===== src/rtl/print_channel_arbiter.sv =====
// Round-robin arbiter sharing one log channel; emits a banner record after reset.
// Define PRINT_ARB_FWRITE_EN to have the block write each accepted record itself.
module print_channel_arbiter #(
  parameter int          NUM_REQ   = 4,
  parameter int          MSG_W     = 8,
  parameter int          ARG_W     = 64,
  parameter logic [7:0]  CORE_ID   = 8'd0,
  parameter logic [39:0] COMMIT_ID = 40'h0,
  parameter logic        DIRTY     = 1'b0
) (
  input  logic                       clock,
  input  logic                       reset_n,
  input  logic [NUM_REQ-1:0]         req_valid,
  output logic [NUM_REQ-1:0]         req_ready,
  input  logic [NUM_REQ*MSG_W-1:0]   req_msg,
  input  logic [NUM_REQ*ARG_W-1:0]   req_arg,
  output logic                       out_valid,
  input  logic                       out_ready,
  output logic [$clog2(NUM_REQ)-1:0] out_src,
  output logic                       out_banner,
  output logic [MSG_W-1:0]           out_msg,
  output logic [ARG_W-1:0]           out_arg,
  output logic [31:0]                out_stamp,
  output logic                       banner_done
);

  localparam int IW = $clog2(NUM_REQ);
  localparam logic [ARG_W-1:0] BANNER_ARG =
    ARG_W'({CORE_ID, DIRTY, 15'b0, COMMIT_ID});

  typedef enum logic [1:0] {
    S_BANNER = 2'd0,
    S_ARB    = 2'd1,
    S_SEND   = 2'd2
  } state_t;

  state_t        state;
  logic [IW-1:0] ptr;
  logic [31:0]   stamp_cnt;
  logic          found;
  logic [IW-1:0] win;
  int            idx;

  always_comb begin
    found = 1'b0;
    win   = '0;
    idx   = 0;
    for (int k = 0; k < NUM_REQ; k++) begin
      idx = int'(ptr) + k;
      if (idx >= NUM_REQ) idx = idx - NUM_REQ;
      if (!found && req_valid[idx]) begin
        found = 1'b1;
        win   = IW'(idx);
      end
    end
  end

  always_comb begin
    req_ready = '0;
    if (state == S_ARB && found) req_ready[win] = 1'b1;
  end

  always_ff @(posedge clock or negedge reset_n) begin
    if (!reset_n) begin
      state       <= S_BANNER;
      ptr         <= '0;
      stamp_cnt   <= '0;
      out_valid   <= 1'b1;
      out_banner  <= 1'b1;
      out_src     <= '0;
      out_msg     <= '1;
      out_arg     <= BANNER_ARG;
      out_stamp   <= '0;
      banner_done <= 1'b0;
    end else begin
      stamp_cnt <= stamp_cnt + 32'd1;
      unique case (state)
        S_BANNER: begin
          if (out_ready) begin
            banner_done <= 1'b1;
            out_valid   <= 1'b0;
            state       <= S_ARB;
          end
        end
        S_ARB: begin
          if (found) begin
            out_valid  <= 1'b1;
            out_banner <= 1'b0;
            out_src    <= win;
            out_msg    <= req_msg[int'(win)*MSG_W +: MSG_W];
            out_arg    <= req_arg[int'(win)*ARG_W +: ARG_W];
            out_stamp  <= stamp_cnt;
            state      <= S_SEND;
          end
        end
        S_SEND: begin
          if (out_ready) begin
            out_valid <= 1'b0;
            if (out_src == IW'(NUM_REQ - 1)) ptr <= '0;
            else                             ptr <= out_src + 1'b1;
            state <= S_ARB;
          end
        end
        default: state <= S_BANNER;
      endcase
    end
  end

`ifdef PRINT_ARB_FWRITE_EN
  always @(posedge clock) begin
    if (reset_n && out_valid && out_ready) begin
      if (out_banner)
        $write(
          "Core %d's Commit SHA is: %h, dirty: %d\n",
          CORE_ID, COMMIT_ID, DIRTY);
      else
        $write(
          "[%0d] src %0d msg %h arg %h\n",
          out_stamp, out_src, out_msg, out_arg);
    end
  end
`else
`endif

endmodule


===== config.mk =====
export PLATFORM = asap7
export DESIGN_NAME = print_channel_arbiter
export DESIGN_NICKNAME = d
export VERILOG_FILES = /design/src/rtl/print_channel_arbiter.sv
export SDC_FILE = /design/constraint.sdc
export NUM_CORES = 1
export LEC_CHECK = 0
export BUFFER_PORTS_ARGS = -buffer_cell BUFx2_ASAP7_75t_R
export CAP_MARGIN = 20
export CORE_MARGIN = 2.5
export CORE_UTILIZATION = 40
export CORNER = TC
export CTS_CLUSTER_DIAMETER = 15
export DETAILED_ROUTE_END_ITERATION = 10
export GPL_TIMING_DRIVEN = 0
export PLACE_DENSITY = 0.7
export SLEW_MARGIN = 20
export SYNTH_ARGS = -nofsm -noshare
export SYNTH_HDL_FRONTEND = slang
export SYNTH_SLANG_ARGS = --single-unit

===== constraint.sdc =====
# times in ps, capacitances in fF
create_clock -name clock -period 332 [get_ports clock]
set_input_delay 33.2 -clock clock [delete_from_list [all_inputs] [get_ports clock]]
set_output_delay 33.2 -clock clock [all_outputs]
set_load 1 [all_outputs]

==> metrics.txt <==
Yosys cell types=25; TritonCTS clock tree=built; vias per cell=7.63; Worst Slack Setup Final=-25.3 ps; reg2reg setup slack=-10 ps; Core Region=343 um2; initial drt markers=475; Psw=between 1 and 1.5 mW; die area=564 um2; outcome=finished with violations; Via Count=14,500; Peak VDD IR=4.98 mV; Final Max Tran Viols=0; Hold WS=4.39 ps; Synth area leader=DFFASRHQNx1; most frequent cells in the layout=561 x BUFx2, 288 x OA211x2, 145 x DFFASRHQNx1, 145 x TIEHIx1, 114 x INVx1; Fin. Hold Viols=0; Period minus WS final=~360 ps; sequential share of power=0.267; Diodes inserted=0; DPL Wire Length=4410 um; combinational power share=0.565; drt total wl=5670 um; largest net degree at the start of global routing=57; GRT Total Usage=0.114; CTS max path bufs=2; Max Clock Skew=between 7 and 8 ps; WP depth=8; design area=201 um2; worst hold-check path type=input pin to flip-flop; fin crit share=1.08; wire per inst=2.99 um; Mean Syn Cell Area=0.133 um2; num rows=68; gr ovfl total=0; H-tree Lvls=4; Area growth syn-to-layout=43.3%; Clock Tree Root=BUFx4; CTS clk-pin slew, worst paths=18 ps; failing checks=negative setup slack; slowest stage delay, CP=between 60 and 70 ps; commonest non-fill, non-tap cell in the layout=BUFx2; Num CTS Buffers=17; R2R cell count=9; area share of the largest cell type after synthesis=0.391; via count of the first global-routing pass=12,500; Yosys Warn Count=1; CP delay by family, top=buffers and inverters; RSZ-0062 raised after global routing=yes; Pre-antenna DRT Iters=4; Synth area leaders=DFFASRHQNx1 39%, OA211x2 24%, NAND2x1 6.9%, BUFx2 6.0%, OR4x1 5.7%; Reg2Reg Launch Point=ptr[0]; mapped cell area=140 um2; placed cell area=around 180 um2; Crit path arrival time=324 ps; final setup fails=63; Internal Power=1.89 mW; Power Density=approximately 15,000 nW/um2; fillers=1,926; CP Launch Type=flip-flop; first-pass GRT wire length=7810 um; Buf/Inv on CP=4; CP Cell Sequence=BUFx3 > AND3x1 > AO221x1 > AOI21x1 > BUFx6f > OR3x1 > INVx1 > BUFx3; Util after Layout=0.587; sequential-to-total area share from yosys stat=0.391; Clock Sinks=145; sw frac=0.379; Synth Instances=1,055; leakage=~160 nW; Final #Nets=between 2,000 and 2,500; I/O pins=408; Starting Density=0.410; chip width=23.7 um; critical path's slowest cell=DFFASRHQNx1; CP Class=flip-flop to primary output; ys async rst share=1.00; Rel. slew slack=0.294; die height=23.7 um; Hold Crit Start=req_valid[2]; I/O Buffers=just over 400; GPL Wtd Cong=0.614; share of layout cells above drive strength 1=0.595; Worst R2R End=out_arg[31]; DRC Markers=0; Worst Tran Pin Value=226 ps; MaxCap Viol Count=0; crit-path most repeated cell=BUFx3; CP required=approximately 300 ps; crit end category=primary output; ys flop type=DFFASRHQNx1; crit path capture=req_ready[0]; CP startpoint=ptr[1]; Synth Register Bits=145; Clk network pwr share=0.168; FMAX=2.80 GHz; Worst Path Max Fanout=4; Clock Latency Late Sink=88 ps; Antenna Nets Post-Route=0
[layout make-up]
| type | count | area, um2 | share of cell area |
|---|---|---|---|
| Buffer | 115 | 11.4 | 0.0568 |
| Clock buffer | 18 | 3.57 | 0.0177 |
| Clock inverter | 14 | 2.49 | 0.0124 |
| Inverter | 116 | 5.10 | 0.0254 |
| Multi-Input combinational cell | 675 | 71.9 | 0.357 |
| Sequential cell | 145 | 55.0 | 0.273 |
| Tap cell | 136 | 3.97 | 0.0197 |
| Tie cell | 145 | 6.34 | 0.0315 |
| Timing Repair Buffer | 532 | 41.5 | 0.206 |
[sequential cells by signal (all words and copies together) (netlist names), 2 cells and up]
register and cells:
out_arg 64, out_msg 8, out_src 2, out_stamp 32, ptr 2, stamp_cnt 32
state 2
[cells by family (layout without fill, tap and decap cells)]
family / Yosys count / in the layout / synth area share
AO/OA/AOI/OAI: 419 / 419 / 0.330
XOR/XNOR: 22 / 22 / 0.0251
buffers and inverters: 234 / 795 / 0.0976
flip-flops: 145 / 145 / 0.391
other: 1 / 145 / 0.000311
AND/OR/NAND/NOR: 234 / 234 / 0.156
[power groups by stage]
stage	registers, mW	logic [mW]	clock network (mW)
floorplan	0.812	1.09	0
global placement	0.828	1.52	0
detailed placement	0.826	1.53	0
CTS	0.814	1.60	0.516
global route	0.823	1.80	0.535
finish	0.814	1.72	0.513
[how the worst min path moves through the flow]
stage | end | slack [ps] | cells past startpoint
detailed placement | out_arg[40] | 54 | 1
finish | state[0] | 4 | 4
global placement | banner_done | 55 | 1
CTS | out_arg[21] | 0.1 | 3
floorplan | out_banner | 7 | 0
global route | state[0] | 0.5 | 4
[timing repair]
| action | 4_1_cts | 5_1_grt |
|---|---|---|
| setup endpoints to repair | 90 | 74 |
| pin swaps | 6 | 26 |
| gates resized for setup | 45 | 77 |
| endpoints found under the hold margin | 116 | 8 |
| hold buffers | 72 | 7 |
| cloned | 1 | 10 |
| setup buffers | 21 | 13 |
[routing by layer]
layer | part of all wire | wire length (um) | up-vias | GRT usage
M6 | 0.00070 | 4 | 2 | 0
M1 | - | - | 5085 | -
M3 | 0.43 | 2440 | 1377 | 0.208
M5 | 0.087 | 495 | 6 | 0.0560
M2 | 0.30 | 1730 | 7684 | 0.225
M4 | 0.18 | 1000 | 311 | 0.0733
M7 | 0 | 0 | - | 0
[worst reg2reg max path: stages, from the launching register on]
cell,delay (ps)
DFFASRHQNx1,81
BUFx3,32
AO221x1,37
BUFx6f,25
BUFx6f,22
BUFx12f,20
BUFx12f,21
OA211x2,35
AO21x1,27
OA211x2,32
[cells in the mapped netlist (3+ instances only)]
cell           n
DFFASRHQNx1  145
OAI21x1       12
AO21x1        76
AND2x2        12
OR3x1         17
OA211x2      288
INVx1        116
XOR2x2        22
OR2x2          5
OA21x2        36
NAND2x1      110
OR4x1         78
BUFx2        116
OR5x1          3
AND3x1         4
[stage by stage]
step           setup TNS (ps)  setup WS (ps)  total power [mW]  cells
6_report                 -381          -25.3              3.05   1896
3_3_place_gp            -3475           -102              2.35   1742
2_1_floorplan           -67.7          -12.8              1.90   1199
4_1_cts                 -84.1          -28.1              2.93   1869
5_1_grt                  -894          -39.8              3.15   1896
3_5_place_dp            -2737          -60.0              2.36   1744
Note: power is estimated with default switching activity, not from simulation.
